`src/rtl/bcd_scan_display.sv`:
```
`default_nettype none
// ============================================================================
// Module   : bcd_scan_display
// Brief    : Scans NDIG ripple-counter BCD digits onto a shared active-low
//            7-segment bus, with glitch filtering and invalid-digit flagging.
// Revision : 1.0 - initial release
// ============================================================================
module bcd_scan_display #(
    parameter int NDIG        = 4,
    parameter int SCAN_DIV    = 1000,
    parameter int SYNC_STAGES = 2
) (
    input  logic                clk,
    input  logic                reset,
    input  logic [4*NDIG-1:0]   digit_in,
    input  logic                blank_lz,
    output logic [6:0]          seg,
    output logic [NDIG-1:0]     an,
    output logic                dig_err,
    output logic                upd
);

    localparam int         W        = 4 * NDIG;
    localparam int         IDX_W    = (NDIG > 1) ? $clog2(NDIG) : 1;
    localparam int         PRE_W    = $clog2(SCAN_DIV);
    localparam logic [6:0] SEG_OFF  = 7'h7F;
    localparam logic [6:0] SEG_DASH = 7'b0111111;

    logic [W-1:0]     sync_ff [SYNC_STAGES];
    logic [W-1:0]     sync_q;
    logic [W-1:0]     prev_sync;
    logic [W-1:0]     held;
    logic [PRE_W-1:0] presc;
    logic [IDX_W-1:0] idx;
    logic             pre_tc;
    logic [3:0]       cur_dig;
    logic             cur_blank;
    logic             any_bad;

    function automatic logic [6:0] bcd_to_seg(input logic [3:0] d);
        logic [6:0] s;
        case (d)
            4'd0:    s = 7'b1000000;
            4'd1:    s = 7'b1111001;
            4'd2:    s = 7'b0100100;
            4'd3:    s = 7'b0110000;
            4'd4:    s = 7'b0011001;
            4'd5:    s = 7'b0010010;
            4'd6:    s = 7'b0000010;
            4'd7:    s = 7'b1111000;
            4'd8:    s = 7'b0000000;
            4'd9:    s = 7'b0010000;
            default: s = SEG_DASH;
        endcase
        return s;
    endfunction

    // Ripple outputs are asynchronous to clk; every bit gets its own chain.
    always_ff @(posedge clk or negedge reset) begin
        if (!reset) begin
            for (int i = 0; i < SYNC_STAGES; i++) begin
                sync_ff[i] <= '0;
            end
        end else begin
            sync_ff[0] <= digit_in;
            for (int i = 1; i < SYNC_STAGES; i++) begin
                sync_ff[i] <= sync_ff[i-1];
            end
        end
    end

    assign sync_q = sync_ff[SYNC_STAGES-1];

    // A word must be seen on two consecutive cycles before it is accepted,
    // so single-cycle ripple transients never reach the held set.
    always_ff @(posedge clk or negedge reset) begin
        if (!reset) begin
            prev_sync <= '0;
            held      <= '0;
            upd       <= 1'b0;
        end else begin
            prev_sync <= sync_q;
            if ((sync_q == prev_sync) && (sync_q != held)) begin
                held <= sync_q;
                upd  <= 1'b1;
            end else begin
                upd  <= 1'b0;
            end
        end
    end

    assign pre_tc = (presc == PRE_W'(SCAN_DIV - 1));

    always_ff @(posedge clk or negedge reset) begin
        if (!reset) begin
            presc <= '0;
            idx   <= '0;
        end else begin
            if (pre_tc) begin
                presc <= '0;
                if (idx == IDX_W'(NDIG - 1)) begin
                    idx <= '0;
                end else begin
                    idx <= idx + 1'b1;
                end
            end else begin
                presc <= presc + 1'b1;
            end
        end
    end

    // Digit k is blank when it and everything above it is zero.
    always_comb begin
        cur_dig   = 4'd0;
        cur_blank = 1'b0;
        any_bad   = 1'b0;
        for (int k = 0; k < NDIG; k++) begin
            if (idx == IDX_W'(k)) begin
                cur_dig   = held[4*k +: 4];
                cur_blank = blank_lz && (k != 0) && ((held >> (4*k)) == '0);
            end
            if (held[4*k +: 4] > 4'd9) begin
                any_bad = 1'b1;
            end
        end
    end

    always_ff @(posedge clk or negedge reset) begin
        if (!reset) begin
            seg     <= SEG_OFF;
            an      <= '1;
            dig_err <= 1'b0;
        end else begin
            seg     <= cur_blank ? SEG_OFF : bcd_to_seg(cur_dig);
            an      <= ~(NDIG'(1) << idx);
            dig_err <= any_bad;
        end
    end

endmodule
`default_nettype wire

```
`config.mk`:
```
export PLATFORM = asap7
export DESIGN_NAME = bcd_scan_display
export DESIGN_NICKNAME = d
export VERILOG_FILES = /design/src/rtl/bcd_scan_display.sv
export SDC_FILE = /design/constraint.sdc
export NUM_CORES = 1
export LEC_CHECK = 0
export BUFFER_PORTS_ARGS = -buffer_cell BUFx2_ASAP7_75t_R
export CAP_MARGIN = 20
export CORE_AREA = 1 1 9.7 13.4
export CORNER = WC
export CTS_CLUSTER_SIZE = 12
export DETAILED_ROUTE_END_ITERATION = 8
export DIE_AREA = 0 0 10.7 14.4
export GPL_TIMING_DRIVEN = 0
export PLACE_DENSITY_LB_ADDON = 0.05
export RECOVER_POWER = 100
export SLEW_MARGIN = 10
export SYNTH_ARGS = -nofsm -noshare
export SYNTH_HDL_FRONTEND = slang
export SYNTH_SLANG_ARGS = --single-unit
export TNS_END_PERCENT = 50
```
`constraint.sdc`:
```
# times in ps, capacitances in fF
create_clock -name clk -period 520 [get_ports clk]
set_clock_uncertainty 20 [all_clocks]
set_input_delay 52 -clock clk [delete_from_list [all_inputs] [get_ports clk]]
set_output_delay 52 -clock clk [all_outputs]
set_load 1 [all_outputs]
```
`asap7_excerpts/config.mk`:
```
# Excerpt of asap7/config.mk
# The design's config.mk overrides what is set with ?=.
export DONT_USE_CELLS          = *x1p*_ASAP7* *xp*_ASAP7*
export DONT_USE_CELLS          += SDF* ICG*
export IO_PLACER_H             ?= M4
export IO_PLACER_V             ?= M5
export PLACE_DENSITY ?= 0.60
export MIN_ROUTING_LAYER       ?= M2
export MIN_CLK_ROUTING_LAYER   ?= M4
export MAX_ROUTING_LAYER       ?= M7
```
`asap7_excerpts/tech.lef`:
```
# Excerpt of asap7/lef/asap7_tech_1x_201209.lef
LAYER M1
  TYPE ROUTING ;
  DIRECTION VERTICAL ;
  PITCH 0.036 ;
  WIDTH 0.018 ;
END M1
LAYER M2
  TYPE ROUTING ;
  DIRECTION HORIZONTAL ;
  WIDTH 0.018 ;
  PITCH 0.045 0.036 ;
END M2
LAYER M3
  TYPE ROUTING ;
  DIRECTION VERTICAL ;
  PITCH 0.036 ;
  WIDTH 0.018 ;
END M3
LAYER M4
  TYPE ROUTING ;
  DIRECTION HORIZONTAL ;
  PITCH 0.048 ;
  WIDTH 0.024 ;
END M4
LAYER M5
  TYPE ROUTING ;
  DIRECTION VERTICAL ;
  PITCH 0.048 ;
  WIDTH 0.024 ;
END M5
LAYER M6
  TYPE ROUTING ;
  DIRECTION HORIZONTAL ;
  PITCH 0.064 ;
  WIDTH 0.032 ;
END M6
LAYER M7
  TYPE ROUTING ;
  DIRECTION VERTICAL ;
  PITCH 0.064 ;
  WIDTH 0.032 ;
  TYPE ROUTING ;
  DIRECTION VERTICAL ;
END M7
# Excerpt of asap7/lef/asap7sc7p5t_28_R_1x_220121a.lef
SITE asap7sc7p5t
  CLASS CORE ;
  SIZE 0.054 BY 0.270 ;
END asap7sc7p5t
```
`asap7_excerpts/setRC.tcl`:
```
# Excerpt of asap7/setRC.tcl
# Resistance in kohm and capacitance in fF, per um of wire. Final timing uses extracted values instead.
set_layer_rc -layer M2 -resistance 4.62311E-02 -capacitance 1.84542E-01
set_layer_rc -layer M3 -resistance 3.63251E-02 -capacitance 1.53955E-01
set_layer_rc -layer M4 -resistance 2.03083E-02 -capacitance 1.89434E-01
set_layer_rc -layer M5 -resistance 1.93005E-02 -capacitance 1.71593E-01
set_layer_rc -layer M6 -resistance 1.18619E-02 -capacitance 1.76146E-01
set_layer_rc -layer M7 -resistance 1.25311E-02 -capacitance 1.47030E-01
set_wire_rc -signal -resistance 3.23151E-02 -capacitance 1.73323E-01
set_wire_rc -clock -resistance 5.13971E-02 -capacitance 1.44549E-01
```
`asap7_excerpts/cells.lib`:
```
/* An excerpt, not the whole library; the values are those that the flow read. Cells: for some kinds
   of gate, the type with the most instances after synthesis of the first run. It also covers part
   of the worst setup path after synthesis of the first run. Delay tables are given for some arcs of
   that path. Where several tables fit an arc's edges, the slowest sets its delay; tables that set
   no delay on this path are left out. The other tables are samples, cut to their first index
   points. All files have the units and conditions of the first. Everything else is left out. */
/* asap7/lib/NLDM/asap7sc7p5t_AO_RVT_SS_nldm_211120.lib.gz */
library (asap7sc7p5t_AO_RVT_SS_nldm_211120) {
  delay_model : table_lookup;
  capacitive_load_unit (1,ff);
  leakage_power_unit : "1pW";
  time_unit : "1ps";
  voltage_unit : "1V";
  input_threshold_pct_fall : 50;
  input_threshold_pct_rise : 50;
  nom_temperature : 100;
  nom_voltage : 0.63;
  output_threshold_pct_fall : 50;
  output_threshold_pct_rise : 50;
  slew_lower_threshold_pct_fall : 10;
  slew_lower_threshold_pct_rise : 10;
  slew_upper_threshold_pct_fall : 90;
  slew_upper_threshold_pct_rise : 90;
  operating_conditions (PVT_0P63V_100C) {
    process : 1;
    temperature : 100;
    voltage : 0.63;
  }
  cell (AO211x2_ASAP7_75t_R) {
    area : 0.23328;
    leakage_power () {
      value : 2513.79;
    }
    pin (Y) {
      direction : output;
      function : "(A1 * A2) + (B) + (C)";
    }
    pin (A1) {
      direction : input;
      capacitance : 0.843544;
      rise_capacitance : 0.834482;
      fall_capacitance : 0.843544;
    }
    pin (A2) {
      direction : input;
      capacitance : 0.793978;
      rise_capacitance : 0.789468;
      fall_capacitance : 0.793978;
    }
    pin (B) {
      direction : input;
      capacitance : 0.768002;
      rise_capacitance : 0.759513;
      fall_capacitance : 0.768002;
    }
    pin (C) {
      direction : input;
      capacitance : 0.807729;
      rise_capacitance : 0.807729;
      fall_capacitance : 0.805662;
    }
  }
}
/* asap7/lib/NLDM/asap7sc7p5t_INVBUF_RVT_SS_nldm_220122.lib.gz */
library (asap7sc7p5t_INVBUF_RVT_SS_nldm_211120) {
  lu_table_template (delay_template_7x7_x1) {
    variable_1 : input_net_transition;
    variable_2 : total_output_net_capacitance;
  }
  cell (BUFx6f_ASAP7_75t_R) {
    area : 0.1458;
    pin (Y) {
      direction : output;
      function : "A";
      timing () {
        related_pin : "A";
        timing_sense : positive_unate;
        timing_type : combinational;
        cell_rise (delay_template_7x7_x1) {
          index_1 ("5, 10, 20, 40, 80, 160, 320");
          index_2 ("2.88, 5.76, 11.52, 23.04, 46.08, 92.16, 184.32");
          values ( \
            "20.5335, 24.3213, 31.0418, 43.7513, 68.6791, 118.332, 217.476", \
            "22.4354, 26.2877, 32.9521, 45.683, 70.6435, 120.283, 219.439", \
            "26.0903, 29.8465, 36.5101, 49.2132, 74.2049, 123.891, 223.056", \
            "32.6793, 36.4116, 43.1712, 55.8653, 80.8319, 130.511, 229.672", \
            "41.9632, 45.89, 52.7456, 65.4894, 90.5078, 140.126, 239.295", \
            "55.0518, 59.2984, 66.3618, 79.146, 104.113, 153.693, 252.871", \
            "72.2747, 77.3622, 84.9622, 97.9026, 122.668, 172.183, 271.924" \
          );
        }
      }
    }
    pin (A) {
      direction : input;
      capacitance : 1.11924;
      rise_capacitance : 1.11924;
      fall_capacitance : 1.11802;
    }
  }
  cell (INVx1_ASAP7_75t_R) {
    area : 0.04374;
    leakage_power () {
      value : 707.158;
    }
    pin (Y) {
      direction : output;
      function : "!A";
    }
    pin (A) {
      direction : input;
      capacitance : 0.578766;
      rise_capacitance : 0.578766;
      fall_capacitance : 0.578112;
    }
  }
}
/* asap7/lib/NLDM/asap7sc7p5t_OA_RVT_SS_nldm_211120.lib.gz */
library (asap7sc7p5t_OA_RVT_SS_nldm_211120) {
  cell (OA21x2_ASAP7_75t_R) {
    area : 0.10206;
    leakage_power () {
      value : 2495.68;
    }
    pin (Y) {
      direction : output;
      function : "(A1 * B) + (A2 * B)";
    }
    pin (A1) {
      direction : input;
      capacitance : 0.513005;
      rise_capacitance : 0.508331;
      fall_capacitance : 0.513005;
    }
    pin (A2) {
      direction : input;
      capacitance : 0.542924;
      rise_capacitance : 0.542924;
      fall_capacitance : 0.542145;
    }
    pin (B) {
      direction : input;
      capacitance : 0.531608;
      rise_capacitance : 0.531608;
      fall_capacitance : 0.525547;
    }
  }
}
/* asap7/lib/NLDM/asap7sc7p5t_SEQ_RVT_SS_nldm_220123.lib */
library (asap7sc7p5t_SEQ_RVT_SS_nldm_220123) {
  power_lut_template (passive_power_template_7x1) {
    variable_1 : input_transition_time;
  }
  cell (DFFASRHQNx1_ASAP7_75t_R) {
    area : 0.37908;
    leakage_power () {
      value : 4004.39;
    }
    pin (QN) {
      direction : output;
      function : "IQN";
    }
    pin (CLK) {
      direction : input;
      capacitance : 0.433982;
      rise_capacitance : 0.433982;
      fall_capacitance : 0.433396;
      internal_power () {
        when : "(!D * !RESETN * !SETN * !QN)";
        rise_power (passive_power_template_7x1) {
          index_1 ("5, 10, 20");
          values ( \
            "0.212268, 0.210696, 0.208206" \
          );
        }
      }
    }
    pin (D) {
      direction : input;
      capacitance : 0.527811;
      rise_capacitance : 0.527811;
      fall_capacitance : 0.521693;
    }
    pin (RESETN) {
      direction : input;
      capacitance : 0.704025;
      rise_capacitance : 0.704025;
      fall_capacitance : 0.701066;
    }
    pin (SETN) {
      direction : input;
      capacitance : 1.02641;
      rise_capacitance : 1.02641;
      fall_capacitance : 1.0259;
    }
    ff (IQN,IQNN) {
      clear : "!SETN";
      clocked_on : "CLK";
      next_state : "!D";
      preset : "!RESETN";
    }
  }
}
/* asap7/lib/NLDM/asap7sc7p5t_SIMPLE_RVT_SS_nldm_211120.lib.gz */
library (asap7sc7p5t_SIMPLE_RVT_SS_nldm_211120) {
  lu_table_template (delay_template_7x7_x1) {
    variable_1 : input_net_transition;
    variable_2 : total_output_net_capacitance;
  }
  cell (OR4x1_ASAP7_75t_R) {
    area : 0.10206;
    pin (Y) {
      direction : output;
      function : "(A) + (B) + (C) + (D)";
      timing () {
        related_pin : "D";
        timing_sense : positive_unate;
        timing_type : combinational;
        cell_fall (delay_template_7x7_x1) {
          index_1 ("5, 10, 20, 40, 80, 160, 320");
          index_2 ("0.72, 1.44, 2.88, 5.76, 11.52, 23.04, 46.08");
          values ( \
            "56.8821, 63.1783, 73.3117, 90.016, 119.582, 175.923, 287.422", \
            "57.9101, 64.2198, 74.318, 91.0416, 120.609, 176.954, 288.462", \
            "59.705, 66.0229, 76.118, 92.8381, 122.403, 178.752, 290.258", \
            "62.8918, 69.2171, 79.3043, 96.0238, 125.631, 181.93, 293.455", \
            "68.3739, 74.7798, 84.9038, 101.72, 131.353, 187.615, 299.114", \
            "75.2236, 81.9544, 92.5313, 109.861, 140.027, 196.596, 308.073", \
            "85.4376, 92.6479, 103.887, 121.816, 152.666, 209.758, 321.758" \
          );
        }
      }
    }
    pin (A) {
      direction : input;
      capacitance : 0.553988;
      rise_capacitance : 0.553988;
      fall_capacitance : 0.55117;
    }
    pin (B) {
      direction : input;
      capacitance : 0.50988;
      rise_capacitance : 0.503481;
      fall_capacitance : 0.50988;
    }
    pin (C) {
      direction : input;
      capacitance : 0.505853;
      rise_capacitance : 0.497947;
      fall_capacitance : 0.505853;
    }
    pin (D) {
      direction : input;
      capacitance : 0.524946;
      rise_capacitance : 0.515291;
      fall_capacitance : 0.524946;
    }
  }
  cell (XNOR2x2_ASAP7_75t_R) {
    area : 0.16038;
    leakage_power () {
      value : 3279.96;
    }
    pin (Y) {
      direction : output;
      function : "(A * B) + (!A * !B)";
    }
    pin (A) {
      direction : input;
      capacitance : 0.902191;
      rise_capacitance : 0.901377;
      fall_capacitance : 0.902191;
    }
    pin (B) {
      direction : input;
      capacitance : 0.858791;
      rise_capacitance : 0.858791;
      fall_capacitance : 0.773648;
    }
  }
  cell (XOR2x1_ASAP7_75t_R) {
    area : 0.17496;
    pin (Y) {
      direction : output;
      function : "(A * !B) + (!A * B)";
      timing () {
        related_pin : "B";
        timing_sense : positive_unate;
        timing_type : combinational;
        when : "!A";
        cell_fall (delay_template_7x7_x1) {
          index_1 ("5, 10, 20, 40, 80, 160, 320");
          index_2 ("0.72, 1.44, 2.88, 5.76, 11.52, 23.04, 46.08");
          values ( \
            "34.0332, 37.1332, 42.1206, 50.5111, 65.3507, 93.6143, 149.451", \
            "35.2171, 38.2015, 43.2339, 51.7036, 66.5736, 94.9082, 150.749", \
            "37.8011, 41.0106, 45.9376, 54.6479, 69.5046, 97.8291, 153.629", \
            "44.1663, 47.1082, 52.0618, 60.5149, 75.484, 103.759, 159.569", \
            "54.2152, 57.4548, 62.6351, 71.4551, 86.5002, 114.394, 170.184", \
            "68.4753, 71.8953, 77.3799, 86.3803, 101.754, 130.313, 185.925", \
            "86.7939, 90.6213, 96.6271, 106.282, 122.179, 150.953, 207.015" \
          );
        }
      }
    }
    pin (A) {
      direction : input;
      capacitance : 1.40758;
      rise_capacitance : 1.40758;
      fall_capacitance : 1.39127;
    }
    pin (B) {
      direction : input;
      capacitance : 1.41527;
      rise_capacitance : 1.41527;
      fall_capacitance : 1.36887;
    }
  }
}
```
### Word-level counts from Yosys, hierarchy flattened

Memories as Yosys holds them, arrays and structs flattened.
Index checks and enable logic that the tools add are counted.

* order comparisons: 4
* shift-type cells: 1
* bitwise logic cells: 1
* divide/modulo/power cells: 0
* equal/unequal tests: 6
* reductions and logical operators: 8
* $mul: 0
* muxes and demuxes: 15
* $add $sub $neg: 2

Operator list (number)
* 16-bit logical NOT: 3
* 16-bit equality test: 1
* 4-bit > comparator, second input constant: 4
* 4-bit two-way mux: 4
* 16-bit != test: 1
* 10-bit by 1-bit adder with 10-bit output, second input constant: 1
* 10-bit equality test, second input constant: 1
* 10-bit two-way mux: 1
* 1-bit two-way mux: 8
* 7-bit two-way mux: 1
* 2-bit equality test, second input constant: 2
* 1-bit logical AND: 4
* 4-bit inverter: 1
* 1-bit by 2-bit << shifter with 4-bit output, first input constant: 1
* 2-bit by 1-bit adder with 2-bit output, second input constant: 1
* 2-bit by 1-bit equality test with 1-bit output, second input constant: 1
* 2-bit logical NOT: 1
* 2-bit two-way mux: 1

* memory bits (writable): 0
* memories: 1
* latch bits: 0
* bits of input ports: 19
* memory bits (read-only): 112
* output and inout port bits: 13
* logic and storage cells: 48
* flip-flop bits (word level): 89

Memories
* (no name shown): depth 16, width 7, rd ports 1, clocked after memory_dff 0, wr ports 0, line 42 `case (d)`

### Logic depth before layout (Yosys ltp)

Gate-level depths: netlist of the first run.
An unclocked memory read counts as a cell.

* depth after elaboration: 7
* gate-level depth with buffers: 7
* gate-level depth less buffers: 5

### Worst setup path after synthesis of the first run

OpenSTA, ideal clock, no wires.

* path kind: reg-to-reg
* start point: register sync_ff (netlist bit sync_q[4])
* end point: register held[10]
* setup time: 34.0 ps
* cell stages (with the launch flop): 8
* required time: 466.0 ps
* clock period less this slack: 482.5 ps
* path buffers: 2
* data arrival time: 428.5 ps
* setup slack: 37.5 ps
* cells stage by stage: DFFASRHQNx1 > XOR2x1 > OR4x1 > OR4x1 > BUFx6f > AOI21x1 > BUFx6f > OA21x2

* word-level cells in the longest chain between the ends: 2
* elaborated cells between the ends (all ways): 3
* those cells by class: eq/ne (2); reduce/logical (1)

RTL lines
* from (decl): line 29 `logic [W-1:0] sync_ff [SYNC_STAGES];`
* from (signal, indexed assignment): line 67 `sync_ff[i] <= sync_ff[i-1];`
* 16-bit equality test / 16-bit != test (equally long branches): line 83 `if ((sync_q == prev_sync) && (sync_q != held)) begin`
* 1-bit logical AND *: line 83
* to (signal assigned): line 84 `held <= sync_q;`
* to (decl): line 32 `logic [W-1:0] held;`

Mark *: on every way between the ends. The rest lies on a longest branch, timed or not.
A chain may end at the register's enable or synchronous reset.

### Worst setup path in the final report of the first run

* start point: register sync_ff (netlist bit sync_q[6])
* end point: register held[7]

The elaborated chain is that of the path after synthesis.

### The excerpt's cells in the synthesized netlist of the first run

Cells by type
* DFFASRHQNx1: number 89, total area 33.738 µm²
* INVx1: number 65, total area 2.843 µm²
* XNOR2x2: number 20, total area 3.208 µm²
* OA21x2: number 17, total area 1.735 µm²
* AO211x2: number 16, total area 3.732 µm²
* OR4x1: number 10, total area 1.021 µm²
* BUFx6f: number 2, total area 0.292 µm²
* XOR2x1: number 1, total area 0.175 µm²
* types not in the excerpt (20): number 100, total area 10.891 µm²
* total: number 320, total area 57.635 µm²

### Worst setup path after synthesis of the first run, arc by arc

OpenSTA, ideal clock, no wires.

* path kind: reg-to-reg
* launch clock arrival: 0.0 ps

Arcs
* DFFASRHQNx1: arc CLK -> QN, transitions rise -> fall, input transition 0.0 ps, fanout 3, load capacitance 2.72 fF, cell delay 100.5 ps
* XOR2x1: arc B -> Y, transitions fall -> fall, input transition 58.4 ps, fanout 1, load capacitance 0.52 fF, cell delay 48.0 ps
* OR4x1: arc D -> Y, transitions fall -> fall, input transition 25.1 ps, fanout 1, load capacitance 0.52 fF, cell delay 58.8 ps
* OR4x1: arc D -> Y, transitions fall -> fall, input transition 20.3 ps, fanout 1, load capacitance 1.12 fF, cell delay 63.3 ps
* BUFx6f: arc A -> Y, transitions fall -> fall, input transition 26.6 ps, fanout 8, load capacitance 6.40 fF, cell delay 35.1 ps
* AOI21x1: arc B -> Y, transitions fall -> rise, input transition 18.3 ps, fanout 8, load capacitance 4.92 fF, cell delay 46.0 ps
* BUFx6f: arc A -> Y, transitions rise -> rise, input transition 81.1 ps, fanout 10, load capacitance 5.41 fF, cell delay 45.6 ps
* OA21x2: arc A2 -> Y, transitions rise -> rise, input transition 21.6 ps, fanout 1, load capacitance 0.53 fF, cell delay 31.3 ps

* data arrival time: 428.5 ps
* required time: 466.0 ps
* setup slack: 37.5 ps

==> reports/qor.txt, run 1 <==
Cell count after synthesis = 320
Largest cells by area after synthesis = DFFASRHQNx1, AO211x2, XNOR2x2
Setup_tns = 0 ps
Global-route usage over all layers = 7.48%
WL/cell = 1.46 um
M4 usage = 2.65%
Post-Synthesis Cell Area = 57.6 sq um
DR DRC count = 0
Status = complete, no violations
Yosys cell types = 28
Area Overhead vs Synth = 26.8%
Fin util = 69.6%
Remaining antenna violation count after routing = 0
CTS root buf = BUFx4
Slew headroom = 29.8%
Fin. Hold Viols = 0
Die Span Y = 14.4 um
Fin crit share = 98.0%
Fraction of layout cells with a size suffix above 1 = 40.6%
Largest net degree at the start of global routing = 34
Synth area leader = DFFASRHQNx1
WHS = 12.7 ps
Max Cap Viol = 0
CTS H-tree lvls = 3
Flops & latches, synth = 89
M3 Use GR = 16.8%
I/O pin cnt = 32
CP arrival = 555 ps
DP HPWL = 642 um
Maximum clock path buffer count = 2
# nets final = 534
Tot Pwr = 239 uW
GR Util M2 = 14.1%
Crit Path Category = reg2reg
Pins Over Slew Limit = 0
Antenna Cells = 0
Sequential element share of the synthesized area = 58.5%
CTS buffer count = 9
Clk Latency, worst-skew pair = 93 ps
M4 wire len = 55 um
Achievable Freq = 1960 MHz
Synth Area per Inst = 0.180 sq um
First-pass GRT wire length = 1.45 mm
Pre-Repair DR Iteration Count = 4
Overflow left after global routing = 0
Reg clk slew, reported paths = 39 ps
Top cell type's share of synthesized area = 58.5%
CP endpoint kind = flip-flop
Starting Density = 54.9%
I/O Buffers = 31
DR iter-0 viols = 60
GPL Wtd Cong = 0.594
Worst-path fanout max = 6
Critical Path RT = 565 ps
Cell Area, Placed = 67.1 sq um
Worst slew pin tran = 225 ps
Number of global-route vias before repair = 3261
Hold Path Class = in2reg
Final wirelength = 891 um
Wl on M2 = 302 um
M3 wire length = 504 um
Ys Warns = 1
Final Critical Period = 510 ps
Die area = 154 sq um
GRT busiest layer = M3
CORE AREA = 105 sq um
# setup viols final = 0
# rows = 45
Die width = 10.7 um
Number of vias per cell = 5.49
P_leak = 726 nW
IR drop worst, VDD = 0.00163 V
Clock sink count = 89
Vias = 3349
Crit start category = flip-flop
CTS tree = built
Finished Cell Area = 73.1 sq um
Power Dens Cells = 3270 nW/um^2
## sequential cells by signal, indices dropped and copies added (netlist names)
signal     cells
an             4
dig_err        1
held          16
idx            2
presc         10
prev_sync     16
seg            7
sync_ff       16
sync_q        16
upd            1
## cell type report
class	count	area [sq um]
clock inverters	3	0.248
multi-input cells	156	20.2
tie cells	89	3.89
plain buffers	9	0.860
fillers	548	31.9
inverters	65	2.84
repair buffers	96	7.12
well taps	90	2.62
clock buffers	13	1.57
flip-flops and latches	89	33.7
## path summary, 6_finish.rpt
kind / startpoint / endpoint / slack, ps / cells past startpoint
worst min register to register: sync_ff[28] / sync_q[12] / 42 / 1
worst min-delay path: digit_in[15] / sync_ff[31] / 13 / 4
min in group asynchronous: reset / sync_q[1] / 61 / 5
worst max register to register: sync_q[6] / held[7] / 10 / 7
worst max-delay path: sync_q[6] / held[7] / 10 / 7
max in group asynchronous: reset / an[1] / 292 / 5
## Yosys cell counts
| master | n |
|---|---|
| AND2x2 | 5 |
| AO21x1 | 15 |
| OAI21x1 | 2 |
| OA211x2 | 6 |
| INVx1 | 65 |
| BUFx2 | 6 |
| XNOR2x2 | 20 |
| AO211x2 | 16 |
| AO32x1 | 1 |
| MAJx2 | 1 |
| AO221x1 | 1 |
| TIEHIx1 | 1 |
| OR3x1 | 3 |
| BUFx4f | 1 |
| AND4x1 | 5 |
| OA21x2 | 17 |
| NOR2x1 | 5 |
| AND3x1 | 6 |
| DFFASRHQNx1 | 89 |
| AOI21x1 | 2 |
| BUFx6f | 2 |
| AND5x2 | 2 |
| AND5x1 | 1 |
| OR4x1 | 10 |
| NAND2x1 | 14 |
| OR2x2 | 5 |
| XOR2x2 | 18 |
| XOR2x1 | 1 |
## per-layer routing
| metal | up-vias | part of all wire [%] |
|---|---|---|
| M4 | 29 | 6.2 |
| M5 | 0 | 3.1 |
| M1 | 1323 | - |
| M6 | 0 | 0 |
| M3 | 106 | 57 |
| M2 | 1891 | 34 |
| M7 | - | 0 |
## critical path: stages, from the launching register on
cell,delay [ps]
DFFASRHQNx1,116
XOR2x2,50
OR4x1,66
OR4x1,63
BUFx6f,33
AOI21x1,47
BUFx3,51
OA21x2,33
## what timing repair did
item	4_1_cts	5_1_grt
endpoints found under the setup margin	9	9
hold endpoints to repair	42	1
pin swaps	0	3
gates cloned	0	1
gates resized for setup	0	4
hold buffers	51	1
setup buffers	2	8
## stage by stage
stage,setup WS (ps),instances
6_report,10.3,610
5_1_grt,-1.21,610
4_1_cts,8.91,600
3_5_place_dp,-8.38,531
3_3_place_gp,-6.99,529
2_1_floorplan,37.5,408
## power by group
group	internal, mW	switching [mW]	leakage [nW]
Sequential	0.115	0.00277	203
Clock	0.0456	0.0509	31.5
Combinational	0.0120	0.0118	492
## layout by cell type (no fill, tap or decap), types with 2 or more instances in the layout
| master | Yosys | layout |
|---|---|---|
| BUFx2 | 6 | 98 |
| DFFASRHQNx1 | 89 | 89 |
| XNOR2x2 | 20 | 20 |
| NAND2x1 | 14 | 14 |
| BUFx4 | 0 | 9 |
| AND4x1 | 5 | 5 |
| OA211x2 | 6 | 6 |
| INVx4 | 0 | 2 |
| AOI21x1 | 2 | 2 |
| BUFx3 | 0 | 4 |
| OAI21x1 | 2 | 2 |
| AND3x1 | 6 | 6 |
| XOR2x2 | 18 | 18 |
| TIEHIx1 | 1 | 89 |
| INVx1 | 65 | 65 |
| AO211x2 | 16 | 16 |
| OA21x2 | 17 | 17 |
| AND5x2 | 2 | 2 |
| BUFx6f | 2 | 3 |
| OR3x1 | 3 | 3 |
| BUFx10 | 0 | 2 |
| NOR2x1 | 5 | 5 |
| OR4x1 | 10 | 10 |
| AND2x2 | 5 | 5 |
| AO21x1 | 15 | 15 |
| OR2x2 | 5 | 5 |
## logic make-up after synthesis
| family | Yosys count | share of synthesized area, % |
|---|---|---|
| xor+xnor | 39 | 10.9 |
| other cells | 1 | 0.0759 |
| simple gates | 56 | 9.64 |
| flops | 89 | 58.5 |
| compound gates | 60 | 14.2 |
| fa+ha+maj | 1 | 0.228 |
| buf+inv | 74 | 6.40 |
(Power assumes the default switching activity.)
==> run 2: changes to the inputs <==
--- a/config.mk
+++ b/config.mk
@@ -15,6 +15,7 @@
 export GPL_TIMING_DRIVEN = 0
 export PLACE_DENSITY_LB_ADDON = 0.05
 export RECOVER_POWER = 100
+export REMOVE_ABC_BUFFERS = 1
 export SLEW_MARGIN = 10
 export SYNTH_ARGS = -nofsm -noshare
 export SYNTH_HDL_FRONTEND = slang
==> run 2 against run 1 <==
Sequential cell count stayed put; count of clock-buffer cells in the layout stayed put; via count is 2.4% lower; cell area is 1.4% lower; sequential share of layout area is 0.66 points higher; setup slack better by 12 ps; maximum frequency is 2.3% higher; global-route usage is 0.096 points higher; non-clock buffer count is 13 lower; cell count is 2.1% lower; combinational power is 2% lower; power is 1.5% higher; highest routed layer unchanged.
==> reports/qor.txt, run 2 (synthesized netlist as in run 1, its figures left out) <==
Setup_tns = 0 ps (unchanged)
Crit path largest cell delay = 122 ps (+5 ps)
Power Dens Cells = 3360 nW/um^2 (+2.9%)
Slew headroom = 26.0% (-3.8 points)
M3 Use GR = 17.7% (+0.86 points)
Antenna Cells = 0 (unchanged)
Clk Latency, worst-skew pair = 93 ps (about the same)
CTS buffer count = 9 (unchanged)
Starting Density = 54.9% (unchanged)
Die width = 10.7 um (unchanged)
Internal power = 176 uW (+1.8%)
Crit Reg-Reg Endpoint = held[5]
Cell family with most CP delay = simple AND/OR/NAND/NOR gates
CTS H-tree lvls = 3 (unchanged)
Final Critical Period = 498 ps (-11.6 ps)
I/O Buffers = 31 (unchanged)
Fraction of layout cells with a size suffix above 1 = 39.3% (-1.3 points)
GR Util M2 = 13.7% (-0.42 points)
Overflow left after global routing = 0 (unchanged)
Wl on M2 = 294 um (-2.6%)
Die Span Y = 14.4 um (unchanged)
CP startpoint = held[8]
IR drop worst, VDD = 0.00114 V (-30%)
Switching Share = 27.2% (-0.25 points)
GPL Wtd Cong = 0.556 (-6.4%)
Buf+Inv Stages, Crit Path = 1 (-1)
Number of stages on the worst setup path = 6 (-1)
Hold Path Class = in2reg
DR iter-0 viols = 59 (-1.7%)
CP arrival = 568 ps (+13 ps)
First-pass GRT wire length = 1.46 mm (+0.83%)
Critical Path RT = 590 ps (+24 ps)
CTS root buf = BUFx4
Fin. Hold Viols = 0 (unchanged)
Worst slew pin tran = 237 ps (+12.1 ps)
Finished Layout Cells = 597 (-2.1%)
Die area = 154 sq um (unchanged)
Hold path cells = 4 (unchanged)
CORE AREA = 105 sq um (unchanged)
RR Startpoint = held[8]
Crit Path Category = reg2reg
RSZ-0062 raised after global routing = no
CTS tree = built
CP endpoint kind = flip-flop
Global-route usage over all layers = 7.58% (+0.096 points)
Fin util = 68.6% (-0.99 points)
Pre-Repair DR Iteration Count = 4 (unchanged)
Pins Over Slew Limit = 0 (unchanged)
Number of vias per cell = 5.48 (-0.26%)
Tot Pwr = 242 uW (+1.5%)
M4 wire len = 45 um (-18%)
Clock sink count = 89 (unchanged)
# setup viols final = 0 (unchanged)
Crit-path cells = XNOR2x2 > AND4x1 > AND5x2 > AOI21x1 > BUFx6f > OA21x2
Vias = 3269 (-2.4%)
Remaining antenna violation count after routing = 0 (unchanged)
Sequential share of power = 48.7% (-0.7 points)
Critical path's slowest cell = DFFASRHQNx1
Fin crit share = 95.8% (-2.2 points)
Max Cap Viol = 0 (unchanged)
M3 wire length = 521 um (+3.4%)
Worst Reg-to-Reg Cells = 6 (-1)
Clk pwr share = 41.4% (+1.0 points)
Final wirelength = 889 um (-0.22%)
Achievable Freq = 2010 MHz (+2.3%)
M4 usage = 1.82% (-0.83 points)
Area Overhead vs Synth = 25.0%
Status = complete, no violations
Worst-path fanout max = 17 (+11)
Commonest cells after routing, fill and taps aside = DFFASRHQNx1, TIEHIx1, BUFx2
Flop2flop setup slack = 22 ps (+12 ps)
Reg clk slew, reported paths = 39 ps (about the same)
Crit start category = flip-flop
WHS = 12.4 ps (-0.269 ps)
I/O pin cnt = 32 (unchanged)
Worst setup path endpoint = held[5]
WL/cell = 1.49 um (+1.9%)
Logic pwr share = 9.8% (-0.4 points)
Largest net degree at the start of global routing = 38 (+12%)
DR DRC count = 0 (unchanged)
P_leak = 695 nW (-4.3%)
Psw = 65.8 uW (+0.56%)
Placed cell count = 522 (-1.7%)
Maximum clock path buffer count = 2 (unchanged)
Number of global-route vias before repair = 3258 (-0.092%)
# rows = 45 (unchanged)
GRT busiest layer = M3
DP HPWL = 631 um (-1.9%)
# nets final = 521 (-2.4%)
-- run 2: cell types whose count changed in the layout (fill, tap and decap cells not counted), sizes merged --
cell | before | now
BUF | 118 | 105
-- run 2: worst min-delay path by stage --
stage	from	endpoint	slack (ps)
2_1_floorplan	reset	an[0]	-11
3_3_place_gp	digit_in[13]	sync_ff[29]	39
3_5_place_dp	digit_in[13]	sync_ff[29]	39
4_1_cts	reset	sync_q[8]	1
5_1_grt	digit_in[1]	sync_ff[17]	4
6_report	digit_in[8]	sync_ff[24]	12
-- run 2: cell type report --
cell class | count | area (sq um)
timing repair buffer | 92 | 6.84
tap | 90 | 2.62
multi-input combinational | 156 | 20.2
inverter | 65 | 2.84
clock buffer | 13 | 1.68
clock inverter | 3 | 0.233
fill | 528 | 33.0
tie | 89 | 3.89
sequential | 89 | 33.7
-- run 2: power by group through the flow --
stage	logic, mW	clock network, mW	registers, mW
2_1_floorplan	0.0125	0	0.121
3_3_place_gp	0.0181	0	0.122
3_5_place_dp	0.0196	0	0.121
4_1_cts	0.0246	0.102	0.118
5_1_grt	0.0253	0.107	0.118
6_report	0.0238	0.100	0.118
-- run 2: metal layers --
metal	share of wire, %	vias up
M7	0	-
M6	0	0
M5	3.1	0
M4	5.1	27
M3	59	102
M2	33	1844
M1	-	1296
-- run 2: per-stage QoR --
step           setup WS (ps)  area, sq um
6_report                21.8         72.0
5_1_grt                 15.3         72.0
4_1_cts                 3.76         72.2
3_5_place_dp            -141         66.2
3_3_place_gp            -138         65.5
2_1_floorplan          -51.0         60.6
-- run 2: worst register-to-register path, stage delays in order, from the launching register on --
cell         delay (ps)
DFFASRHQNx1         122
XNOR2x2              55
AND4x1               53
AND5x2              109
AOI21x1              45
BUFx6f               46
OA21x2               46
-- run 2: what timing repair did --
item / in CTS / in global routing
setup endpoints to repair: 17 / 2
hold buffers: 51 / 1
endpoints found under the hold margin: 40 / 4
resized for setup: 1 / 0
setup buffers: 3 / 4
pin swaps: 1 / 0
